## src/rtl/sam_pkg.sv

```systemverilog
// Shared SAM CPU definitions: memory geometry defaults and arbiter
// state/owner encodings used by the datapath and the memory arbiter.
package sam_pkg;

    localparam int SAM_ADDR_W = 12;
    localparam int SAM_DATA_W = 16;

    typedef enum logic [1:0] {
        IDLE,
        CPU_ACC,
        IO_ACC,
        DONE
    } arb_state_t;

    typedef enum logic {
        OWNER_CPU,
        OWNER_IO
    } owner_t;

endpackage

```

## src/rtl/mem_bus_arbiter.sv

```systemverilog
// Round-robin arbiter sharing the SAM memory port between the CPU
// controller and the I/O-DMA requester, with fixed-latency sequencing.
module mem_bus_arbiter
    import sam_pkg::*;
#(
    parameter int ADDR_W  = SAM_ADDR_W,
    parameter int DATA_W  = SAM_DATA_W,
    parameter int MEM_LAT = 2
) (
    input  logic              clk,
    input  logic              reset,

    input  logic              cpu_req,
    input  logic              cpu_we,
    input  logic [ADDR_W-1:0] cpu_addr,
    input  logic [DATA_W-1:0] cpu_wdata,
    output logic              wait_,
    output logic [DATA_W-1:0] cpu_rdata,

    input  logic              io_req,
    input  logic              io_we,
    input  logic [ADDR_W-1:0] io_addr,
    input  logic [DATA_W-1:0] io_wdata,
    output logic              io_gnt,
    output logic              io_done,
    output logic [DATA_W-1:0] io_rdata,

    output logic              mem_en,
    output logic              mem_we,
    output logic [ADDR_W-1:0] mem_addr,
    output logic [DATA_W-1:0] mem_wdata,
    input  logic [DATA_W-1:0] mem_rdata
);

    localparam int CNT_W = $clog2(MEM_LAT + 1);
    localparam logic [CNT_W-1:0] CNT_LOAD = CNT_W'(MEM_LAT - 1);

    arb_state_t       state;
    arb_state_t       state_next;
    owner_t           last;
    logic [CNT_W-1:0] cnt;
    logic             cpu_ack;

    logic             grant_cpu;
    logic             grant_io;
    logic             acc_end;

    // A stale ack register must not release the controller while reset is held.
    assign wait_ = cpu_req & ~(cpu_ack & ~reset);

    always_ff @(posedge clk) begin
        if (reset) begin
            state <= IDLE;
        end else begin
            state <= state_next;
        end
    end

    always_comb begin
        state_next = state;
        grant_cpu  = 1'b0;
        grant_io   = 1'b0;
        acc_end    = 1'b0;

        unique case (state)
            IDLE: begin
                if (cpu_req && (!io_req || last == OWNER_IO)) begin
                    grant_cpu  = 1'b1;
                    state_next = CPU_ACC;
                end else if (io_req) begin
                    grant_io   = 1'b1;
                    state_next = IO_ACC;
                end
            end
            CPU_ACC, IO_ACC: begin
                if (cnt == '0) begin
                    acc_end    = 1'b1;
                    state_next = DONE;
                end
            end
            DONE: begin
                state_next = IDLE;
            end
            default: begin
                state_next = IDLE;
            end
        endcase
    end

    always_ff @(posedge clk) begin
        if (reset) begin
            last      <= OWNER_IO;
            cnt       <= '0;
            mem_en    <= 1'b0;
            mem_we    <= 1'b0;
            mem_addr  <= '0;
            mem_wdata <= '0;
            cpu_rdata <= '0;
            io_rdata  <= '0;
            io_gnt    <= 1'b0;
            io_done   <= 1'b0;
            cpu_ack   <= 1'b0;
        end else begin
            cpu_ack <= acc_end && (state == CPU_ACC);
            io_done <= acc_end && (state == IO_ACC);

            if (grant_cpu) begin
                mem_addr  <= cpu_addr;
                mem_wdata <= cpu_wdata;
                mem_we    <= cpu_we;
                mem_en    <= 1'b1;
                cnt       <= CNT_LOAD;
                last      <= OWNER_CPU;
            end

            if (grant_io) begin
                mem_addr  <= io_addr;
                mem_wdata <= io_wdata;
                mem_we    <= io_we;
                mem_en    <= 1'b1;
                io_gnt    <= 1'b1;
                cnt       <= CNT_LOAD;
                last      <= OWNER_IO;
            end

            if ((state == CPU_ACC || state == IO_ACC) && cnt != '0) begin
                cnt <= cnt - 1'b1;
            end

            if (acc_end) begin
                if (!mem_we) begin
                    if (state == CPU_ACC) begin
                        cpu_rdata <= mem_rdata;
                    end else begin
                        io_rdata <= mem_rdata;
                    end
                end
                mem_en <= 1'b0;
                mem_we <= 1'b0;
                io_gnt <= 1'b0;
            end
        end
    end

endmodule

```

## config.mk

```make
export PLATFORM = asap7
export DESIGN_NAME = mem_bus_arbiter
export DESIGN_NICKNAME = d
export VERILOG_FILES = /design/src/rtl/sam_pkg.sv /design/src/rtl/mem_bus_arbiter.sv
export SDC_FILE = /design/constraint.sdc
export NUM_CORES = 1
export LEC_CHECK = 0
export BUFFER_PORTS_ARGS = -buffer_cell BUFx3_ASAP7_75t_R
export CAP_MARGIN = 20
export CORE_MARGIN = 0.5
export CORE_UTILIZATION = 40
export CORNER = BC
export CTS_CLUSTER_SIZE = 24
export DETAILED_ROUTE_END_ITERATION = 10
export GPL_TIMING_DRIVEN = 0
export PLACE_DENSITY = 0.68
export SKIP_CTS_REPAIR_TIMING = 1
export SLEW_MARGIN = 25
export SYNTH_ARGS = -nofsm -noshare
export SYNTH_HDL_FRONTEND = slang
export SYNTH_SLANG_ARGS = --single-unit
```

## constraint.sdc

```tcl
# times in ps, capacitances in fF
create_clock -name clk -period 200 [get_ports clk]
set_input_delay 10 -clock clk [delete_from_list [all_inputs] [get_ports clk]]
set_output_delay 10 -clock clk [all_outputs]
set_load 10 [all_outputs]
```

## asap7_excerpts/config.mk

```make
# From asap7/config.mk (excerpt)
# The design's config.mk overrides what is set with ?=.
export DONT_USE_CELLS          = *x1p*_ASAP7* *xp*_ASAP7*
export DONT_USE_CELLS          += SDF* ICG*
export IO_PLACER_H             ?= M4
export IO_PLACER_V             ?= M5
export PLACE_DENSITY ?= 0.60
export MIN_ROUTING_LAYER       ?= M2
export MIN_CLK_ROUTING_LAYER   ?= M4
export MAX_ROUTING_LAYER       ?= M7
```

## asap7_excerpts/tech.lef

```lef
# From asap7/lef/asap7_tech_1x_201209.lef (excerpt)
LAYER M2
  TYPE ROUTING ;
  DIRECTION HORIZONTAL ;
  WIDTH 0.018 ;
  PITCH 0.045 0.036 ;
END M2
LAYER M3
  TYPE ROUTING ;
  DIRECTION VERTICAL ;
  PITCH 0.036 ;
  WIDTH 0.018 ;
END M3
LAYER M4
  TYPE ROUTING ;
  DIRECTION HORIZONTAL ;
  PITCH 0.048 ;
  WIDTH 0.024 ;
END M4
LAYER M5
  TYPE ROUTING ;
  DIRECTION VERTICAL ;
  PITCH 0.048 ;
  WIDTH 0.024 ;
END M5
LAYER M6
  TYPE ROUTING ;
  DIRECTION HORIZONTAL ;
  PITCH 0.064 ;
  WIDTH 0.032 ;
END M6
LAYER M7
  TYPE ROUTING ;
  DIRECTION VERTICAL ;
  PITCH 0.064 ;
  WIDTH 0.032 ;
  TYPE ROUTING ;
  DIRECTION VERTICAL ;
END M7
# From asap7/lef/asap7sc7p5t_28_R_1x_220121a.lef (excerpt)
SITE asap7sc7p5t
  CLASS CORE ;
  SIZE 0.054 BY 0.270 ;
END asap7sc7p5t
```

## asap7_excerpts/setRC.tcl

```tcl
# From asap7/setRC.tcl (excerpt)
# Resistance in kohm and capacitance in fF, per um of wire. Final timing uses extracted values instead.
set_layer_rc -layer M2 -resistance 4.62311E-02 -capacitance 1.84542E-01
set_layer_rc -layer M3 -resistance 3.63251E-02 -capacitance 1.53955E-01
set_layer_rc -layer M4 -resistance 2.03083E-02 -capacitance 1.89434E-01
set_layer_rc -layer M5 -resistance 1.93005E-02 -capacitance 1.71593E-01
set_layer_rc -layer M6 -resistance 1.18619E-02 -capacitance 1.76146E-01
set_layer_rc -layer M7 -resistance 1.25311E-02 -capacitance 1.47030E-01
set_wire_rc -signal -resistance 3.23151E-02 -capacitance 1.73323E-01
set_wire_rc -clock -resistance 5.13971E-02 -capacitance 1.44549E-01
```

## asap7_excerpts/cells.lib

```liberty
/* Excerpt of the cell library that the flow read, with its values unchanged. It holds, for a
   selection of cell families, the type with the most instances after synthesis (run 1). Some cells
   of the worst setup path after layout (run 1) are included. Delay tables are given for some arcs
   of that path, cut to the rows and columns near its slews and loads. Of an arc's conditions, only
   those that set its delay on the path are kept. Further tables are examples, with their first few
   index points only. All files have the units and conditions of the first. Everything else is left
   out. */
/* asap7/lib/NLDM/asap7sc7p5t_INVBUF_RVT_FF_nldm_220122.lib.gz */
library (asap7sc7p5t_INVBUF_RVT_FF_nldm_211120) {
  delay_model : table_lookup;
  capacitive_load_unit (1,ff);
  leakage_power_unit : "1pW";
  time_unit : "1ps";
  voltage_unit : "1V";
  nom_temperature : 0;
  nom_voltage : 0.77;
  operating_conditions (PVT_0P77V_0C) {
    process : 1;
    temperature : 0;
    voltage : 0.77;
  }
  lu_table_template (delay_template_7x7_x1) {
    variable_1 : input_net_transition;
    variable_2 : total_output_net_capacitance;
  }
  cell (BUFx2_ASAP7_75t_R) {
    area : 0.0729;
    pin (Y) {
      direction : output;
      function : "A";
      max_capacitance : 92.16;
      timing () {
        related_pin : "A";
        timing_sense : positive_unate;
        timing_type : combinational;
        cell_rise (delay_template_7x7_x1) {
          index_1 ("5, 10, 20");
          index_2 ("1.44, 2.88");
          values ( \
            "12.833, 15.1458", \
            "14.375, 16.6819", \
            "17.1077, 19.4002" \
          );
        }
      }
    }
    pin (A) {
      direction : input;
      capacitance : 0.577042;
    }
  }
  cell (BUFx6f_ASAP7_75t_R) {
    area : 0.1458;
    pin (Y) {
      direction : output;
      function : "A";
      max_capacitance : 184.32;
      timing () {
        related_pin : "A";
        timing_sense : positive_unate;
        timing_type : combinational;
        cell_rise (delay_template_7x7_x1) {
          index_1 ("10, 20");
          index_2 ("5.76, 11.52");
          values ( \
            "14.4453, 17.3573", \
            "17.0001, 19.9247" \
          );
        }
      }
    }
    pin (A) {
      direction : input;
      capacitance : 1.33316;
    }
  }
  cell (INVx1_ASAP7_75t_R) {
    area : 0.04374;
    leakage_power () {
      value : 32.6162;
    }
    pin (Y) {
      direction : output;
      function : "!A";
      max_capacitance : 46.08;
    }
    pin (A) {
      direction : input;
      capacitance : 0.683716;
    }
  }
}
/* asap7/lib/NLDM/asap7sc7p5t_OA_RVT_FF_nldm_211120.lib.gz */
library (asap7sc7p5t_OA_RVT_FF_nldm_211120) {
  lu_table_template (delay_template_7x7_x1) {
    variable_1 : input_net_transition;
    variable_2 : total_output_net_capacitance;
  }
  cell (OA21x2_ASAP7_75t_R) {
    area : 0.10206;
    pin (Y) {
      direction : output;
      function : "(A1 * B) + (A2 * B)";
      max_capacitance : 92.16;
      timing () {
        related_pin : "B";
        timing_sense : positive_unate;
        timing_type : combinational;
        when : "(A1 * !A2)";
        cell_rise (delay_template_7x7_x1) {
          index_1 ("5, 10, 20");
          index_2 ("2.88, 5.76");
          values ( \
            "18.7715, 23.1502", \
            "19.688, 24.067", \
            "21.4773, 25.8598" \
          );
        }
      }
    }
    pin (A1) {
      direction : input;
      capacitance : 0.618357;
    }
    pin (A2) {
      direction : input;
      capacitance : 0.64849;
    }
    pin (B) {
      direction : input;
      capacitance : 0.636321;
    }
  }
}
/* asap7/lib/NLDM/asap7sc7p5t_SIMPLE_RVT_FF_nldm_211120.lib.gz */
library (asap7sc7p5t_SIMPLE_RVT_FF_nldm_250407) {
  lu_table_template (delay_template_7x7) {
    variable_1 : input_net_transition;
    variable_2 : total_output_net_capacitance;
  }
  power_lut_template (power_template_7x7) {
    variable_1 : input_transition_time;
    variable_2 : total_output_net_capacitance;
  }
  cell (AND3x2_ASAP7_75t_R) {
    area : 0.10206;
    pin (Y) {
      direction : output;
      function : "(A * B * C)";
      max_capacitance : 92.16;
      timing () {
        related_pin : "A";
        timing_sense : positive_unate;
        timing_type : combinational;
        cell_rise (delay_template_7x7) {
          index_1 ("5, 10");
          index_2 ("1.44, 2.88, 5.76");
          values ( \
            "19.7908, 22.7188, 27.5813", \
            "21.0839, 24.0122, 28.8687" \
          );
        }
      }
      timing () {
        related_pin : "B";
        timing_sense : positive_unate;
        timing_type : combinational;
        cell_rise (delay_template_7x7) {
          index_1 ("10, 20");
          index_2 ("1.44, 2.88, 5.76");
          values ( \
            "21.4611, 24.3906, 29.2467", \
            "23.4622, 26.3911, 31.2366" \
          );
        }
      }
    }
    pin (A) {
      direction : input;
      capacitance : 0.654126;
    }
    pin (B) {
      direction : input;
      capacitance : 0.612335;
    }
    pin (C) {
      direction : input;
      capacitance : 0.645518;
    }
  }
  cell (OR3x1_ASAP7_75t_R) {
    area : 0.08748;
    cell_leakage_power : 72.8067;
    leakage_power () {
      value : 72.8067;
    }
    pin (Y) {
      direction : output;
      function : "(A) + (B) + (C)";
      max_capacitance : 46.08;
      timing () {
        related_pin : "C";
        timing_sense : positive_unate;
        timing_type : combinational;
        cell_rise (delay_template_7x7) {
          index_1 ("5, 10, 20");
          index_2 ("0.72, 1.44");
          values ( \
            "10.8984, 13.0172", \
            "12.4113, 14.5187", \
            "14.7393, 16.8763" \
          );
        }
      }
      internal_power () {
        related_pin : "C";
        rise_power (power_template_7x7) {
          index_1 ("5, 10");
          index_2 ("0.72, 1.44, 2.88");
          values ( \
            "0.327337, 0.338049, 0.346841", \
            "0.319188, 0.327706, 0.337795" \
          );
        }
      }
    }
    pin (A) {
      direction : input;
      capacitance : 0.653695;
    }
    pin (B) {
      direction : input;
      capacitance : 0.613187;
    }
    pin (C) {
      direction : input;
      capacitance : 0.646268;
    }
  }
}
/* asap7/lib/NLDM/asap7sc7p5t_SEQ_RVT_FF_nldm_220123.lib */
library (asap7sc7p5t_SEQ_RVT_FF_nldm_220123) {
  lu_table_template (delay_template_7x7) {
    variable_1 : input_net_transition;
    variable_2 : total_output_net_capacitance;
  }
  power_lut_template (passive_power_template_7x1) {
    variable_1 : input_transition_time;
  }
  cell (DFFHQNx1_ASAP7_75t_R) {
    area : 0.2916;
    leakage_power () {
      value : 150.698;
    }
    pin (QN) {
      direction : output;
      function : "IQN";
      max_capacitance : 46.08;
      timing () {
        related_pin : "CLK";
        timing_sense : non_unate;
        timing_type : rising_edge;
        cell_rise (delay_template_7x7) {
          index_1 ("10, 20");
          index_2 ("0.72, 1.44, 2.88");
          values ( \
            "35.3278, 38.6193, 44.0722", \
            "37.8917, 41.225, 46.6707" \
          );
        }
      }
    }
    pin (CLK) {
      direction : input;
      capacitance : 0.52201;
      internal_power () {
        when : "(!D * !QN)";
        fall_power (passive_power_template_7x1) {
          index_1 ("5, 10");
          values ( \
            "0.729938, 0.724046" \
          );
        }
      }
    }
    pin (D) {
      direction : input;
      capacitance : 0.62135;
    }
    ff (IQN,IQNN) {
      clocked_on : "CLK";
      next_state : "!D";
    }
  }
}
```

---- Cells and area after synthesis (run 1), for the excerpt's cell types ----
instances and area
  cell                           number  total area (sq um)
  DFFHQNx1                       70      20.412
  INVx1                          70      3.062
  OR3x1                          61      5.336
  OA21x2                         31      3.164
  AND3x2                         30      3.062
  BUFx2                          16      1.166
  BUFx6f                         6       0.875
  types not in the excerpt (16)  99      10.177
  all cells                      383     47.254

---- Cell delays on the worst setup path of the routed design (run 1) ----
Loads are pin plus wire capacitance. Wire resistance can move a delay away from a plain table lookup.
start of the path
  kind .................................... register -> register
  launch clock arrival .................... 46.8 ps
arcs
  cell      pins       edges         input wire delay (ps)  input slew (ps)  load capacitance (fF)  cell delay (ps)  output arrival (ps)
  DFFHQNx1  CLK -> QN  rise -> rise  0.0                    18.9             1.45                   40.9             87.8
  BUFx6f    A -> Y     rise -> rise  0.1                    17.3             8.11                   17.0             104.9
  AND3x2    B -> Y     rise -> rise  1.3                    12.9             3.42                   25.7             131.9
  OA21x2    B -> Y     rise -> rise  0.3                    16.6             4.78                   23.4             155.7
  BUFx6f    A -> Y     rise -> rise  0.8                    19.8             8.97                   18.0             174.5
  OR3x1     C -> Y     rise -> rise  1.6                    14.2             0.89                   13.8             189.9
  AND3x2    A -> Y     rise -> rise  0.1                    8.0              0.69                   19.0             209.0
  BUFx2     A -> Y     rise -> rise  0.1                    7.9              0.70                   12.5             221.6
end of the path
  arrival time ............................ 221.6 ps
  required time ........................... 239.5 ps
  setup slack ............................. 17.9 ps

==> results of run 1 <==
-- per-layer routing --
layer  up-vias  GRT usage (%)  routed length, um
M1        1819              -                  -
M2        2230           21.4                465
M3         280           16.9                526
M4          72           4.69                119
M5           0           2.61                 35
M6           0              0                  0
M7           -              0                  0
-- worst paths after layout --
check	start	to	slack, ps	cells past startpoint
setup / recovery	state[1]$_SDFFE_PP0P_	mem_wdata[5]$_SDFFE_PP0P_	18	7
hold / removal	io_addr[6]	mem_addr[6]$_SDFFE_PP0P_	-0.4	4
setup reg to reg	state[1]$_SDFFE_PP0P_	mem_wdata[5]$_SDFFE_PP0P_	18	7
hold reg to reg	mem_en$_SDFFE_PP0P_	mem_en$_SDFFE_PP0P_	37	1
-- flip-flops by register name (all words and copies together), names as in the netlist, 2 cells and up --
signal	flops
cpu_rdata	16
cnt	2
io_rdata	16
mem_addr	12
mem_wdata	16
state	2
-- layout by cell type (no fill, tap or decap), types with 2 or more instances in the layout --
master / n
OA21x2: 31
BUFx4: 9
DFFHQNx1: 70
AOI21x1: 4
BUFx24: 3
AND2x2: 2
BUFx3: 150
OA211x2: 34
AO21x1: 3
AND4x1: 2
NAND2x1: 32
INVx2: 2
BUFx2: 141
OR3x1: 61
OAI21x1: 3
AND3x2: 30
INVx1: 70
AND3x1: 3
BUFx6f: 6
INVx3: 3
-- critical path: stages, from the launching register on --
cell      delay (ps)
DFFHQNx1          41
BUFx6f            17
AND3x2            26
OA21x2            23
BUFx6f            18
OR3x1             14
AND3x2            19
BUFx2             13
-- area by class of cell --
| cell class | instances | area (um^2) |
|---|---|---|
| clock inverters | 4 | 0.335 |
| well taps | 80 | 2.33 |
| clock buffers | 12 | 2.23 |
| repair buffers | 267 | 21.5 |
| inverters | 72 | 3.18 |
| fillers | 630 | 43.0 |
| multi-input cells | 211 | 20.9 |
| plain buffers | 30 | 2.74 |
| flip-flops and latches | 70 | 20.4 |
-- cells by family after synthesis --
family          after synthesis  share of synthesized area, %
flops                        70                          43.2
simple gates                133                          25.9
compound gates               77                          18.0
buf+inv                     102                          12.5
xor+xnor                      1                         0.339
-- stage by stage --
| stage | area, um^2 | hold slack, ps |
|---|---|---|
| 2_1_floorplan | 47.3 | 5.26 |
| 3_5_place_dp | 62.0 | 21.3 |
| 6_report | 73.7 | -0.380 |
| 3_3_place_gp | 62.0 | 20.7 |
| 4_1_cts | 64.6 | -30.0 |
| 5_1_grt | 73.7 | -0.911 |
-- where the power goes --
group	switching [mW]	internal (mW)
registers	0.0672	0.745
logic	0.804	0.609
clock network	0.216	0.319
==> qor.yml, run 1 <==
status:
  run_status: "finished with violations"
  violations: "negative hold slack"
sta:
  tightest_slew_ps: 41.4
  fin_crit_sh_pct: 91.1
  finalSetupTns_ps: 0
  max-slew-margin-rel_pct: 87.1
  fin_ws_ps: 17.9
  slew_violations: 0
  period_minus_slack_ps: 182
  hold_viol: 1
  clock_skew_ps: 3.05
  whs_ps: -0.380
  rsz0062_at_grt: "no"
  setup_viol: 0
  fmax_mhz: 5490
yosys:
  synth_area_leaders: "DFFHQNx1, OR3x1, OA211x2"
  ys_seq_area_share_pct: 43.2
  yosysTopAreaCell: "DFFHQNx1"
  yosysTopAreaCellShare_pct: 43.2
  synth_common_cells: "DFFHQNx1, INVx1, OR3x1, OA211x2, NAND2x1"
  synthArstFlopShare_pct: 0
  synth_warnings: 1
  ys.flop_type: "DFFHQNx1"
  netlist_instances: 383
  synth_cell_types: 23
  ys_ff_latch: 70
  synthesis.nets: 461
  netlist_area_um2: 47.3
  syn_avg_cell_area_um2: 0.123
global_routing:
  grt_max_degree: 14
  grt_overflow: 0
  grt_pass1_vias: 3728
  globalRouteTotalUtil_pct: 9.24
  grt_first_pass_wirelength_um: 1660
cts:
  cts-root-buf: "BUFx4"
  htree_levels: 3
  path_clk_slew_ps: 20
  cts_tree: "built"
  numCtsBuffers: 9
  cts_num_sinks: 70
  clk_latency_ps: 47
  clk_path_buf_depth: 2
drt:
  drt_first_pass_iters: 3
  wl_per_cell_um: 1.54
  drtAntennaViolNets: 0
  drc_errors: 0
  totalWireLength_um: 1150
  routed-via-count: 4401
  avgViaCountPerCell: 5.90
  drt_iter0_drc: 49
finish:
  area_growth_syn_to_layout_pct: 55.9
  drive_above_1_share_pct: 62.2
  n_antenna_cell: 0
  final_util_pct: 63.2
  nets: 739
  stdcell_count: 746
floorplan:
  rows: 40
  core_area_um2: 117
  dieArea_um2: 141
  start_util_pct: 40.5
  die_height_um: 11.9
  die_w_um: 11.9
  boundaryPins: 143
worst_setup_path:
  crit_arrival_ps: 222
  crit_path_start_kind: "register"
  cp-end-kind: "register"
  cp_max_fo: 10
  required_ps: 239
  path_class: "reg -> reg"
min_path:
  min_path_type: "in -> reg"
placed_design:
  gp_congestion: 0.538
  dpl.hpwl_um: 786
  port_buffers: 142
  dpl_worst_slack_ps: 30.1
  place_inst: 605
pwr:
  p_leak_nw: 48.8
  power_density_nw_per_um2: 37400
  finalPower_mw: 2.76
  max-vdd-ir-drop_uv: 17000
job:
  max_cap_violations: 0
Note: power is estimated with default switching activity, not from simulation.
==> run 2, diff against run 1 <==
clock period = 220 ps   (was 200 ps; I/O delays follow)
==> qor.yml, run 2 (synthesis gave the netlist of run 1 again) <==
global_routing:
  grt_max_degree: 14
  grt_first_pass_wirelength_um: 1660
  grtUsagem2_pct: 21.4
  globalRouteTotalUtil_pct: 9.24
  grt_busiest_layer: "M2"
  grt_pass1_vias: 3728
  use_m3_pct: 16.9
  m4_usage_pct: 4.69
  grt_overflow: 0
finish:
  final_util_pct: 62.1
  design_area_um2: 72.4
  area_growth_syn_to_layout_pct: 53.2
  fill_cells: 639
  final_common_cell: "BUFx3"
  final_cell_mix: "BUFx3, BUFx2, INVx1, DFFHQNx1, OR3x1"
  seq_area_um2: 20.4
  n_antenna_cell: 0
  drive_above_1_share_pct: 61.1
  reg_top3: "cpu_rdata x16, io_rdata x16, mem_wdata x16"
  multiInputGateArea_um2: 20.9
  nets: 721
pwr:
  max-vdd-ir-drop_uv: 15400
  p_comb_share_pct: 51.0
  power_density_nw_per_um2: 34500
  p_leak_nw: 48.0
  pwr-share-seq_pct: 29.6
  finalPower_mw: 2.50
  pwr-share-clk_pct: 19.4
  power.net_switching_uw: 984
  switching_share_pct: 39.4
  power_report.internal_total_mw: 1.52
cts:
  cts_tree: "built"
  cts-root-buf: "BUFx4"
  cts_num_sinks: 70
  clk_path_buf_depth: 2
  htree_levels: 3
  clk_latency_ps: 47
  numCtsBuffers: 9
  path_clk_slew_ps: 20
sta:
  max-slew-margin-rel_pct: 87.2
  period_minus_slack_ps: 182
  finalSetupTns_ps: 0
  clock_skew_ps: 3.18
  slew_violations: 0
  fin_crit_sh_pct: 82.8
  rsz0062_at_grt: "no"
  fmax_mhz: 5490
  fin_ws_ps: 37.8
  setup_viol: 0
  tightest_slew_ps: 40.9
  hold_viol: 0
drt:
  routed-via-count: 4238
  drt_iter0_drc: 50
  wl_per_cell_um: 1.54
  drtAntennaViolNets: 0
  drc_errors: 0
  avgViaCountPerCell: 5.82
  drt_first_pass_iters: 4
  totalWireLength_um: 1120
min_path:
  holdCritStartpoint: "io_addr[5]"
  holdPathStages: 4
  min_path_type: "in -> reg"
  worstHoldEndpoint: "mem_addr[5]$_SDFFE_PP0P_"
floorplan:
  core_area_um2: 117
  boundaryPins: 143
  die_height_um: 11.9
  die_w_um: 11.9
  rows: 40
  start_util_pct: 40.5
  dieArea_um2: 141
worst_setup_path:
  cp_max_fo: 10
  crit_arrival_ps: 222
  r2r-start: "state[1]$_SDFFE_PP0P_"
  ff2ff_setup_slack_ps: 38
  cp_num_buf_inv: 3
  path_delay_family: "simple AND/OR/NAND/NOR gates"
  slowest_stage: "DFFHQNx1"
  crit_chain: "BUFx6f > AND3x2 > OA21x2 > BUFx6f > OR3x1 > AND3x2 > BUFx2"
  max_stage_delay_ps: 41
  r2r_cells: 7
  required_ps: 259
  path_class: "reg -> reg"
  cp-end-kind: "register"
  timing.rr.end: "mem_wdata[5]$_SDFFE_PP0P_"
  crit_path_start_kind: "register"
placed_design:
  gp_congestion: 0.538
  dpl_cell_area_um2: 62.0
  dpl_worst_slack_ps: 50.1
  port_buffers: 142
  dpl.hpwl_um: 786
job:
  max_cap_violations: 0
status:
  run_status: "finished, final reports clean"
-- run 2: cell types whose count changed in the layout (fill, tap and decap cells not counted), sizes merged --
cell  delta
BUF     -18
-- run 2: final cells by class --
class	count	share of cell area [%]
Multi-Input combinational cell	211	28.9
Clock buffer	12	3.08
Tap cell	80	3.22
Inverter	72	4.39
Sequential cell	70	28.2
Timing Repair Buffer	249	27.9
Clock inverter	4	0.463
Buffer	30	3.79
-- run 2: metal layers --
metal / part of all wire (%) / routed length, um
M3: 46 / 516
M5: 2.9 / 32
M6: 0 / 0
M4: 10 / 115
M2: 41 / 456
M7: 0 / 0
-- run 2: worst max-delay path by stage --
stage,from,to,slack (ps),depth (start not counted)
2_1_floorplan,state[1]$_SDFFE_PP0P_,mem_we$_SDFFE_PP0P_,59,6
3_3_place_gp,state[1]$_SDFFE_PP0P_,mem_wdata[5]$_SDFFE_PP0P_,51,6
3_5_place_dp,state[1]$_SDFFE_PP0P_,mem_wdata[5]$_SDFFE_PP0P_,50,6
4_1_cts,state[1]$_SDFFE_PP0P_,mem_addr[11]$_SDFFE_PP0P_,52,6
5_1_grt,state[1]$_SDFFE_PP0P_,mem_addr[11]$_SDFFE_PP0P_,33,7
6_report,state[1]$_SDFFE_PP0P_,mem_wdata[5]$_SDFFE_PP0P_,38,7
-- run 2: per-stage QoR --
stage / hold WS (ps) / std cells
6_report: 1.05 / 728
5_1_grt: -0.206 / 728
4_1_cts: -29.0 / 621
3_5_place_dp: 22.3 / 605
3_3_place_gp: 21.7 / 605
2_1_floorplan: 6.26 / 383
-- run 2: tightest hold or removal path: cells and delay by family --
family	cells	cell delay, ps
and+or+nand+nor	2	29
buffers and inverters	2	21
-- run 2: power groups by stage --
stage	logic [mW]	registers, mW	clock network, mW
4_1_cts	1.19	0.739	0.487
6_report	1.27	0.738	0.486
3_5_place_dp	1.19	0.758	0
2_1_floorplan	0.926	0.752	0
5_1_grt	1.31	0.744	0.504
3_3_place_gp	1.18	0.757	0
==> run 3, diff against run 2 <==
clock period = 175 ps   (was 220 ps; I/O delays follow)
==> qor.yml, run 3 (synthesis gave the netlist of run 1 again) <==
drt:
  drc_errors: 0
  wl_m4_um: 120
  wl_per_cell_um: 1.60
  drt_iter0_drc: 51
  avgViaCountPerCell: 5.94
  drt_first_pass_iters: 2
  routed-via-count: 4429
  wl_m2_um: 475
  m3WireLength_um: 560
  totalWireLength_um: 1200
  drtAntennaViolNets: 0
finish:
  final_common_cell: "BUFx3"
  reg_top3: "cpu_rdata x16, io_rdata x16, mem_wdata x16"
  area_growth_syn_to_layout_pct: 55.9
  stdcell_count: 746
  final_cell_mix: "BUFx3, BUFx2, INVx1, DFFHQNx1, OR3x1"
  nets: 739
  design_area_um2: 73.7
  drive_above_1_share_pct: 62.2
  n_antenna_cell: 0
worst_setup_path:
  path_class: "reg -> reg"
  crit_chain: "BUFx6f > AND3x2 > OA21x2 > BUFx6f > OR3x1 > AND3x2"
  crit_arrival_ps: 210
  path_delay_family: "simple AND/OR/NAND/NOR gates"
  cp_max_fo: 10
  max_stage_delay_ps: 41
  cp-end-kind: "register"
  slowest_stage: "DFFHQNx1"
  cp_num_buf_inv: 2
  required_ps: 214
  crit_path_start_kind: "register"
  ff2ff_setup_slack_ps: 5
status:
  run_status: "finished with violations"
  violations: "negative hold slack"
pwr:
  finalPower_mw: 3.10
  power_density_nw_per_um2: 42100
  pwr-share-clk_pct: 19.7
  p_leak_nw: 48.7
  p_comb_share_pct: 50.3
  power_report.internal_total_mw: 1.87
  max-vdd-ir-drop_uv: 19500
  pwr-share-seq_pct: 30.0
  switching_share_pct: 39.7
  power.net_switching_mw: 1.23
floorplan:
  die_w_um: 11.9
  die_height_um: 11.9
  start_util_pct: 40.5
  core_area_um2: 117
  rows: 40
  boundaryPins: 143
  dieArea_um2: 141
sta:
  rsz0062_at_grt: "no"
  slew_violations: 0
  setup_viol: 0
  fin_crit_sh_pct: 97.3
  whs_ps: -11.8
  clock_skew_ps: 3.25
  hold_viol: 14
  fmax_mhz: 5870
  max-slew-margin-rel_pct: 87.6
  tightest_slew_ps: 39.6
  period_minus_slack_ps: 170
  finalSetupTns_ps: 0
job:
  max_cap_violations: 0
cts:
  htree_levels: 3
  clk_path_buf_depth: 2
  clk_latency_ps: 47
  cts-root-buf: "BUFx4"
  path_clk_slew_ps: 19
  cts_num_sinks: 70
  cts_tree: "built"
  numCtsBuffers: 9
global_routing:
  grt_overflow: 0
  grt_pass1_vias: 3728
  grt_first_pass_wirelength_um: 1660
  grt_max_degree: 14
  globalRouteTotalUtil_pct: 9.24
placed_design:
  place_inst: 605
  gp_congestion: 0.538
  port_buffers: 142
  dpl.hpwl_um: 786
  dpl_cell_area_um2: 62.0
min_path:
  min_path_type: "in -> reg"
==> run 3: worst min-delay path, delay by kind of cell <==
family	cells	cell delay (ps)
simple gates	2	29
buf+inv	1	9
==> run 3: final timing paths <==
path | start | to | cells after the start
max | state[1]$_SDFFE_PP0P_ | mem_addr[11]$_SDFFE_PP0P_ | 6
min | io_wdata[11] | mem_wdata[11]$_SDFFE_PP0P_ | 3
max reg2reg | state[1]$_SDFFE_PP0P_ | mem_addr[11]$_SDFFE_PP0P_ | 6
min reg2reg | mem_en$_SDFFE_PP0P_ | mem_en$_SDFFE_PP0P_ | 1
==> run 3: stage by stage <==
| step | setup WS, ps | util, % |
|---|---|---|
| after global routing | 0.631 | 63.2 |
| after global placement | 6.22 | 53.2 |
| after CTS | 6.98 | 55.4 |
| final | 4.77 | 63.2 |
| after detailed placement | 5.15 | 53.2 |
| after floorplan | 13.6 | - |
==> run 3: metal layers <==
metal  part of all wire (%)  GRT usage (%)  vias to the layer above
M5                      3.3           2.61                        0
M2                       40           21.4                     2252
M7                        0              0                        -
M1                        -              -                     1819
M6                        0              0                        0
M4                       10           4.69                       67
M3                       47           16.9                      291
==> run 3: power by group through the flow <==
| stage | logic (mW) | clock network [mW] | registers, mW |
|---|---|---|---|
| floorplan | 1.16 | 0 | 0.945 |
| global placement | 1.49 | 0 | 0.951 |
| detailed placement | 1.49 | 0 | 0.953 |
| CTS | 1.50 | 0.612 | 0.929 |
| global route | 1.61 | 0.632 | 0.935 |
| finish | 1.56 | 0.611 | 0.928 |
==> run 3: cell type report <==
cell class	count	area [um^2]
plain buffers	30	2.74
clock buffers	12	2.23
clock inverters	4	0.335
fillers	615	43.0
inverters	72	3.18
multi-input cells	211	20.9
flip-flops and latches	70	20.4
well taps	80	2.33
repair buffers	267	21.5
